==> config.mk <==
export PLATFORM = asap7
export DESIGN_NAME = ahb_lite_traffic_gen
export DESIGN_NICKNAME = d
export VERILOG_FILES = /design/src/rtl/ahb_lite_traffic_gen.sv
export SDC_FILE = /design/constraint.sdc
export NUM_CORES = 1
export LEC_CHECK = 0
export BUFFER_PORTS_ARGS = -buffer_cell BUFx2_ASAP7_75t_R
export CORE_ASPECT_RATIO = 0.75
export CORE_MARGIN = 1
export CORE_UTILIZATION = 30
export CORNER = BC
export CTS_BUF_LIST = BUFx8_ASAP7_75t_R BUFx16f_ASAP7_75t_R
export DETAILED_ROUTE_END_ITERATION = 12
export PLACE_DENSITY = 0.57
export SLEW_MARGIN = 20
export SYNTH_ARGS = -nofsm -noshare
export SYNTH_HDL_FRONTEND = slang
export SYNTH_SLANG_ARGS = --single-unit
==> constraint.sdc <==
# times in ps, capacitances in fF
create_clock -name HCLK -period 1025 [get_ports HCLK]
set_clock_uncertainty 15 [all_clocks]
set_input_delay 102.5 -clock HCLK [delete_from_list [all_inputs] [get_ports HCLK]]
set_output_delay 102.5 -clock HCLK [all_outputs]
set_load 10 [all_outputs]
==> src/rtl/ahb_lite_traffic_gen.sv <==
// AHB-Lite master generating LFSR-addressed single NONSEQ transfers, with
// optional write-then-readback data checking and ERROR-response retry.
module ahb_lite_traffic_gen #(
  parameter int unsigned ADDR_W      = 16,
  parameter int unsigned DATA_W      = 32,
  parameter int unsigned NUM_XFERS   = 20,
  parameter logic [15:0] ADDR_OFFSET = 16'd4,
  parameter logic [15:0] LFSR_SEED   = 16'hACE1
) (
  input  logic              HCLK,
  input  logic              HRESET,
  input  logic              start,
  input  logic [1:0]        mode,
  output logic [ADDR_W-1:0] HADDR,
  output logic              HWRITE,
  output logic [1:0]        HTRANS,
  output logic [2:0]        HSIZE,
  output logic [2:0]        HBURST,
  output logic [3:0]        HPROT,
  output logic [DATA_W-1:0] HWDATA,
  input  logic [DATA_W-1:0] HRDATA,
  input  logic              HREADY,
  input  logic              HRESP,
  output logic              busy,
  output logic              done,
  output logic              pass,
  output logic [15:0]       err_count
);

  localparam int unsigned LSB       = $clog2(DATA_W / 8);
  localparam logic [2:0]  SIZE      = 3'(LSB);
  localparam logic [15:0] LAST      = 16'(NUM_XFERS - 1);
  localparam logic [1:0]  TR_IDLE   = 2'b00;
  localparam logic [1:0]  TR_NONSEQ = 2'b10;

  typedef enum logic [2:0] {S_IDLE, S_WR, S_RD, S_DRAIN, S_DONE} state_t;

  state_t              state;
  logic                readback;
  logic [15:0]         lfsr;
  logic [15:0]         lfsr_nxt;
  logic [15:0]         cnt;
  logic                dp_valid;
  logic                dp_write;
  logic                dp_check;
  logic [ADDR_W-1:0]   dp_addr;
  logic                retry_pend;
  logic                retry_issued;
  logic                mismatch;

  function automatic logic [15:0] lfsr_step(input logic [15:0] v);
    return {v[0] ^ v[2] ^ v[3] ^ v[5], v[15:1]};
  endfunction

  function automatic logic [ADDR_W-1:0] addr_of(input logic [15:0] v);
    logic [15:0]       s;
    logic [ADDR_W-1:0] a;
    s = v + ADDR_OFFSET;
    s[LSB-1:0] = '0;
    a = '0;
    a[15:0] = s;
    return a;
  endfunction

  function automatic logic [DATA_W-1:0] pattern_of(input logic [ADDR_W-1:0] a);
    return {(DATA_W / 16){a[15:0] ^ 16'h5A5A}};
  endfunction

  function automatic logic [15:0] sat_inc(input logic [15:0] c);
    return (c == 16'hFFFF) ? c : c + 16'd1;
  endfunction

  assign HBURST = 3'b000;
  assign HPROT  = 4'b0001;

  always_comb begin
    lfsr_nxt = lfsr_step(lfsr);
    mismatch = dp_valid && dp_check && HREADY && !HRESP &&
               (HRDATA != pattern_of(dp_addr));
  end

  always_ff @(posedge HCLK or posedge HRESET) begin
    if (HRESET) begin
      state        <= S_IDLE;
      readback     <= 1'b0;
      lfsr         <= LFSR_SEED;
      cnt          <= '0;
      dp_valid     <= 1'b0;
      dp_write     <= 1'b0;
      dp_check     <= 1'b0;
      dp_addr      <= '0;
      retry_pend   <= 1'b0;
      retry_issued <= 1'b0;
      HADDR        <= '0;
      HWRITE       <= 1'b0;
      HTRANS       <= TR_IDLE;
      HSIZE        <= '0;
      HWDATA       <= '0;
      busy         <= 1'b0;
      done         <= 1'b0;
      pass         <= 1'b0;
      err_count    <= '0;
    end else begin
      case (state)
        S_IDLE, S_DONE: begin
          if (start) begin
            state        <= (mode == 2'd1 || mode == 2'd2) ? S_WR : S_RD;
            readback     <= (mode == 2'd2);
            lfsr         <= LFSR_SEED;
            cnt          <= '0;
            dp_valid     <= 1'b0;
            retry_pend   <= 1'b0;
            retry_issued <= 1'b0;
            HADDR        <= addr_of(LFSR_SEED);
            HWRITE       <= (mode == 2'd1 || mode == 2'd2);
            HTRANS       <= TR_NONSEQ;
            HSIZE        <= SIZE;
            busy         <= 1'b1;
            done         <= 1'b0;
            pass         <= 1'b0;
            err_count    <= '0;
          end
        end
        default: begin
          if (!HREADY) begin
            // First ERROR cycle: count it and cancel whatever address is pending.
            if (HRESP && dp_valid && !retry_pend) begin
              err_count  <= sat_inc(err_count);
              HTRANS     <= TR_IDLE;
              HSIZE      <= '0;
              retry_pend <= 1'b1;
            end
          end else if (retry_pend) begin
            // Second ERROR cycle: re-issue the failed transfer; the cancelled
            // address is still addr_of(lfsr) and is presented after the retry.
            retry_pend   <= 1'b0;
            retry_issued <= 1'b1;
            dp_valid     <= 1'b0;
            HADDR        <= dp_addr;
            HWRITE       <= dp_write;
            HTRANS       <= TR_NONSEQ;
            HSIZE        <= SIZE;
          end else begin
            if (mismatch) err_count <= sat_inc(err_count);
            if (HTRANS == TR_NONSEQ) begin
              dp_valid     <= 1'b1;
              dp_write     <= HWRITE;
              dp_check     <= readback && !HWRITE;
              dp_addr      <= HADDR;
              HWDATA       <= HWRITE ? pattern_of(HADDR) : '0;
              retry_issued <= 1'b0;
              if (retry_issued) begin
                if (state == S_DRAIN) begin
                  HTRANS <= TR_IDLE;
                  HSIZE  <= '0;
                  HADDR  <= '0;
                  HWRITE <= 1'b0;
                end else begin
                  HADDR  <= addr_of(lfsr);
                  HWRITE <= (state == S_WR);
                end
              end else if (cnt != LAST) begin
                lfsr  <= lfsr_nxt;
                cnt   <= cnt + 16'd1;
                HADDR <= addr_of(lfsr_nxt);
              end else if (state == S_WR && readback) begin
                state  <= S_RD;
                lfsr   <= LFSR_SEED;
                cnt    <= '0;
                HADDR  <= addr_of(LFSR_SEED);
                HWRITE <= 1'b0;
              end else begin
                state  <= S_DRAIN;
                HTRANS <= TR_IDLE;
                HSIZE  <= '0;
                HADDR  <= '0;
                HWRITE <= 1'b0;
              end
            end else begin
              dp_valid <= 1'b0;
              if (state == S_DRAIN) begin
                state <= S_DONE;
                busy  <= 1'b0;
                done  <= 1'b1;
                pass  <= (err_count == 16'd0) && !mismatch;
              end
            end
          end
        end
      endcase
    end
  end

endmodule

==> metrics, run 1 <==
status complete, no violations; cell area power density 9730 mW/mm²; placement-stage cell area 111 µm²; Critical Path End Type flip-flop; Port Buffer Count 108; synth top area cells DFFASRHQNx1, BUFx2, OAI21x1; die span in x 23.1 µm; final WL 2.25 mm; reg-to-reg startpoint state[1]; vias per inst 7.20; post-synthesis sequential area ratio 0.418; reg2reg setup slack 616 ps; Initial Util 0.304; Warnings, synthesis 1; Final Cell Area 113 µm²; Num Clock Sinks 110; CTS Buf Count 9; Cell Chain, Critical Path NAND2x1 > NAND2x1 > OA21x2 > OR4x1 > OAI21x1 > NAND2x1 > OAI22x1; synthesis-to-finish area growth 13.2%; worst setup path startpoint state[1]; Slew @ Worst Pin 199 ps; global-route wire length before repair 3.45 mm; Yosys top cell area share 0.418; worst vdd ir 0.00333 V; max_slew headroom 0.379; Setup CP Type flip-flop to flip-flop; Max clock buf depth 2; maximum clock rate 2.44 GHz; Iter 0 DRT Violations 152; M2 wire length 1.01 mm; Netlist Area Pre-Place 99.8 µm²; Gate Count Post-Synth 715; Crit path top cell by count NAND2x1; dpl hpwl 1.67 mm; Worst-Skew Late Latency 44 ps; crit path launch type flip-flop; post-route ant nets 0; number of inserted diodes 0; share of layout cells above drive strength 1 0.298; period utilisation layout 0.399; M3 wire len 988 µm; RePlAce Congestion 0.550; syn avg cell area 0.140 µm²; core area 329 µm²; Worst Hold Class flip-flop to flip-flop; gr usage total 0.0653; Worst R2R End err_count[6]; GRT overflow 0; slowest cell on the critical path NAND2x1; Final nets 920; commonest non-fill, non-tap cell in the layout TIEHIx1; most frequent cells in the layout TIEHIx1, DFFASRHQNx1, BUFx2; DRC 0; Setup TNS 0 ps; max-cap violations 0; Max Transition Viols Final 0; setup bufs post-CTS 0; hold_sp lfsr[1]; H-tree Lvls 3; vias in the first global route 6370; TritonCTS clock tree built; crit path DAT 423 ps; Post-CTS Resized 0; DR WL/cell 2.24 µm; crit path max fanout 24; P_leak 55.5 nW; Chip Height 17.8 µm; Rows 58; WP data required 1039 ps; Worst Reg-to-Reg Cells 7; M4 WL 187 µm; number of distinct library cells after synthesis 35; Vias 7209; Hold-fix buffers, CTS 0; Final Util 0.343; clk slew on worst S/H paths 15 ps; IO Count 119; Critical Path Sink err_count[6]; die area 411 µm²; Tmin final 409 ps; largest area contributor in the netlist DFFASRHQNx1; CP peak stage delay 77 ps; Clock Tree Root BUFx8; RSZ-0062 raised after global routing no; final hold violations 0; largest net degree at the start of global routing 95; final setup fails 0; post-synthesis register bit count 110; Pre-antenna DRT Iters 4
## cells in the mapped netlist
library cell / number
AND3x1: 35
XOR2x2: 22
NAND2x1: 32
OAI21x1: 41
AOI21x1: 16
AND3x2: 1
AND2x4: 1
OR2x2: 15
OA211x2: 13
BUFx6f: 2
OR4x1: 16
OA33x2: 1
AOI22x1: 2
OAI22x1: 17
XNOR2x2: 27
AND4x1: 13
NOR3x1: 4
AND5x1: 8
OA22x2: 1
AO221x1: 5
AOI211x1: 3
AND2x2: 18
OA21x2: 40
TIELOx1: 1
TIEHIx1: 1
AO32x1: 9
INVx1: 78
AO21x1: 39
OR3x1: 43
OA31x2: 1
OR5x1: 6
NOR2x1: 22
DFFASRHQNx1: 110
BUFx2: 71
NAND3x1: 1
## report_power, final
part           internal [mW]  switching (mW)  total (mW)
sequential             0.245          0.0999       0.345
clock                 0.0422          0.0556      0.0978
combinational          0.264           0.392       0.656
## state kept, by name (all words and copies together) (netlist names)
| name | count |
|---|---|
| dp_addr | 16 |
| pass | 1 |
| dp_valid | 1 |
| retry_pend | 1 |
| readback | 1 |
| cnt | 16 |
| dp_write | 1 |
| state | 3 |
| lfsr | 16 |
| HTRANS | 1 |
| HADDR | 16 |
| done | 1 |
| HWRITE | 1 |
| dp_check | 1 |
| retry_issued | 1 |
| busy | 1 |
| err_count | 16 |
| HWDATA | 16 |
## per-stage QoR
step	worst slack (ps)	hold slack, ps	total power, mW	std cells
6_report	616	22.5	1.10	1001
5_1_grt	599	24.6	1.14	1001
4_1_cts	619	22.7	1.10	1001
3_5_place_dp	592	22.6	1.01	986
3_3_place_gp	592	22.2	1.01	986
2_1_floorplan	612	21.2	0.932	833
## kinds of logic after synthesis
group | share of synthesized area
AND/OR/NAND/NOR | 0.201
AO/OA/AOI/OAI | 0.213
buffers and inverters | 0.0889
flip-flops | 0.418
XOR/XNOR | 0.0787
other | 0.000876
## worst min path at each step
stage                          end  slack [ps]  cells past startpoint
after detailed placement   lfsr[1]          23                      1
after CTS                  lfsr[1]          23                      1
final                      lfsr[1]          22                      1
after global routing       lfsr[1]          25                      1
after global placement     lfsr[1]          22                      1
after floorplan           dp_check          21                      1
## per-layer routing
layer / global-route usage / part of all wire / vias up
M7: 0 / 0 / -
M6: 0 / 0 / 0
M5: 0.0142 / 0.024 / 0
M4: 0.0198 / 0.083 / 73
M3: 0.114 / 0.44 / 376
M2: 0.175 / 0.45 / 4114
M1: - / - / 2646
## critical path, delay by kind of cell (launching register included)
kind,cells,cell delay [ps]
AOI/OAI and AO/OA,3,111
and+or+nand+nor,4,192
DFF,1,64
## layout make-up
| cell class | count | area [µm²] |
|---|---|---|
| Sequential cell | 110 | 41.7 |
| Timing Repair Buffer | 110 | 8.11 |
| Clock inverter | 6 | 0.379 |
| Tie cell | 120 | 5.25 |
| Multi-Input combinational cell | 452 | 49.2 |
| Tap cell | 116 | 3.38 |
| Fill cell | 1584 | 216 |
| Inverter | 78 | 3.43 |
| Clock buffer | 9 | 1.57 |
(Power assumes the default switching activity.)
==> run 2, diff against run 1 <==
--- a/config.mk
+++ b/config.mk
@@ -5,6 +5,7 @@
 export SDC_FILE = /design/constraint.sdc
 export NUM_CORES = 1
 export LEC_CHECK = 0
+export ABC_AREA = 1
 export BUFFER_PORTS_ARGS = -buffer_cell BUFx2_ASAP7_75t_R
 export CORE_ASPECT_RATIO = 0.75
 export CORE_MARGIN = 1
==> constraint.sdc (replaced) <==
# times in ps, capacitances in fF
create_clock -name HCLK -period 380 [get_ports HCLK]
set_clock_uncertainty 15 [all_clocks]
set_input_delay 38 -clock HCLK [delete_from_list [all_inputs] [get_ports HCLK]]
set_output_delay 38 -clock HCLK [all_outputs]
set_load 10 [all_outputs]
==> run 2 against run 1 <==
  * Design area grew 19%
  * Non-clock buffer count grew 9
  * Global-route usage is essentially flat
  * Register-to-register slack lost 550 ps
  * Worst hold slack lost 16 ps
  * Cell count grew 25%
  * Via count grew 17%
  * Critical path depth grew 3
==> metrics, run 2 <==
status complete, no violations; P_leak 69.0 nW; top_reg_cell synth DFFASRHQNx1; Tmin final 312 ps; syn avg cell area 0.127 µm²; vias in the first global route 7495; synthesis-to-finish area growth 12.2%; Filler cells 1937; Iter 0 DRT Violations 176; IO Count 119; crit path DAT 336 ps; commonest non-fill, non-tap cell in the layout INVx1; Warnings, synthesis 1; core area 391 µm²; number of inserted diodes 0; top-count cell post-synth INVx1; Clock Tree Root BUFx8; Vias 8404; vias per inst 6.71; placement-stage cell area 132 µm²; worst setup margin 67.7 ps; max-cap violations 0; routing usage on M2 0.171; Setup TNS 0 ps; global-route wire length before repair 3.98 mm; DRC 0; share of layout cells above drive strength 1 0.252; Final Util 0.342; hold_sp mode[0]; TritonCTS clock tree built; Post-CTS Resized 0; most frequent cells in the layout INVx1, NAND2x1, TIEHIx1; Final Cell Area 134 µm²; final WL 2.58 mm; dpl ws 68.1 ps; Worst-Skew Late Latency 45 ps; post-route ant nets 0; RSZ-0062 raised after global routing no; area of the multi-input gates 65.6 µm²; M4 Track Usage GR 0.0147; Setup CP Type flip-flop to flip-flop; maximum clock rate 3.20 GHz; total power 2.99 mW; worst setup path startpoint cnt[4]; FF+latch area 41.7 µm²; crit path max fanout 58; WP data required 403 ps; Yosys top cell area share 0.349; asr flop ratio synth 1.00; period utilisation layout 0.822; worst vdd ir 0.00936 V; H-tree Lvls 3; Commonest cells post-synth INVx1, NAND2x1, DFFASRHQNx1; gr usage total 0.0652; GRT overflow 0; Netlist Area Pre-Place 119 µm²; cell area power density 22300 mW/mm²; synth top area cells DFFASRHQNx1, NAND2x1, NOR2x1; Chip Height 19.3 µm; max_slew headroom 0.432; Max clock buf depth 2; number of distinct library cells after synthesis 40; largest net degree at the start of global routing 59; die span in x 25.0 µm; Worst Hold Class primary input to flip-flop; clk slew on worst S/H paths 18 ps; Rows 63; Port Buffer Count 108; dpl hpwl 2.02 mm; RePlAce Congestion 0.565; Final nets 1161; post-synthesis sequential area ratio 0.349; Initial Util 0.305; crit path launch type flip-flop; Gate Count Post-Synth 939; grt M3 use 0.118; Worst Hold Depth 4; Max Transition Viols Final 0; final setup fails 0; post-synthesis register bit count 110; CTS Buf Count 9; Num Clock Sinks 110; Slew @ Worst Pin 182 ps; DR WL/cell 2.06 µm; die area 483 µm²; Critical Path End Type flip-flop; largest area contributor in the netlist DFFASRHQNx1; Worst Reg-to-Reg Cells 10; busiest grt layer M2; reg-to-reg startpoint cnt[4]; Pre-antenna DRT Iters 4; final hold violations 0
## run 2: changes by cell type after synthesis, moves of 22 or more
| cell | previous run | this run |
|---|---|---|
| INVx1 | 78 | 141 |
| NOR2x1 | 22 | 91 |
| AO21x1 | 39 | 88 |
| NAND2x1 | 32 | 126 |
| BUFx2 | 71 | 49 |
| OR3x1 | 43 | 0 |
## run 2: logic make-up (layout without fill, tap and decap cells)
kind of cell	after synthesis	count (layout)	synth area share
AOI/OAI and AO/OA	215	215	0.189
and+or+nand+nor	333	333	0.269
xor gates and xnor gates	67	67	0.0914
DFF	110	110	0.349
buffers and inverters	212	282	0.101
other	2	120	0.000732
## run 2: cell type report
type / count / share of cell area
clock buffers: 10 / 0.0131
clock inverters: 6 / 0.00326
inverters: 147 / 0.0488
multi-input cells: 615 / 0.490
flip-flops and latches: 110 / 0.311
well taps: 126 / 0.0274
tie cells: 120 / 0.0392
repair buffers: 119 / 0.0675
## run 2: worst paths after layout
check | endpoint | slack, ps
max | cnt[14] | 68
min | readback | 6
max reg2reg | cnt[14] | 68
min reg2reg | busy | 24
max in group asynchronous | HWDATA[23] | 251
min in group asynchronous | err_count[5] | 12
## run 2: stage by stage
stage               std cells  hold WS [ps]
floorplan                1057          22.1
global placement         1235          24.0
detailed placement       1235          24.1
CTS                      1252          5.09
global route             1253          6.23
finish                   1253          6.22
## run 2: worst max-delay path: stages, from the launching register on
cell and delay [ps]:
DFFASRHQNx1 50, INVx1 15, AND4x1 26, NAND2x1 8
NOR2x1 41, AOI211x1 28, OAI21x1 15, BUFx6f 30
INVx1 35, NAND2x1 21, OAI21x1 10
## run 2: report_power, final
| group | internal (mW) | switching, mW | total (mW) |
|---|---|---|---|
| Clock | 0.127 | 0.155 | 0.282 |
| Combinational | 0.732 | 1.21 | 1.94 |
| Sequential | 0.592 | 0.176 | 0.768 |
| Total | 1.45 | 1.54 | 2.99 |
## run 2: repair_timing
action	CTS	global route
setup buffers	0	0
endpoints found under the hold margin	1	1
hold buffers	1	1
endpoints found under the setup margin	0	0
## run 2: routing by layer
metal	share of wire	vias to the layer above	routed length [µm]
M1	-	3169	-
M7	0	-	0
M6	0	0	0
M4	0.063	96	162
M2	0.46	4749	1180
M3	0.45	390	1170
M5	0.029	0	76
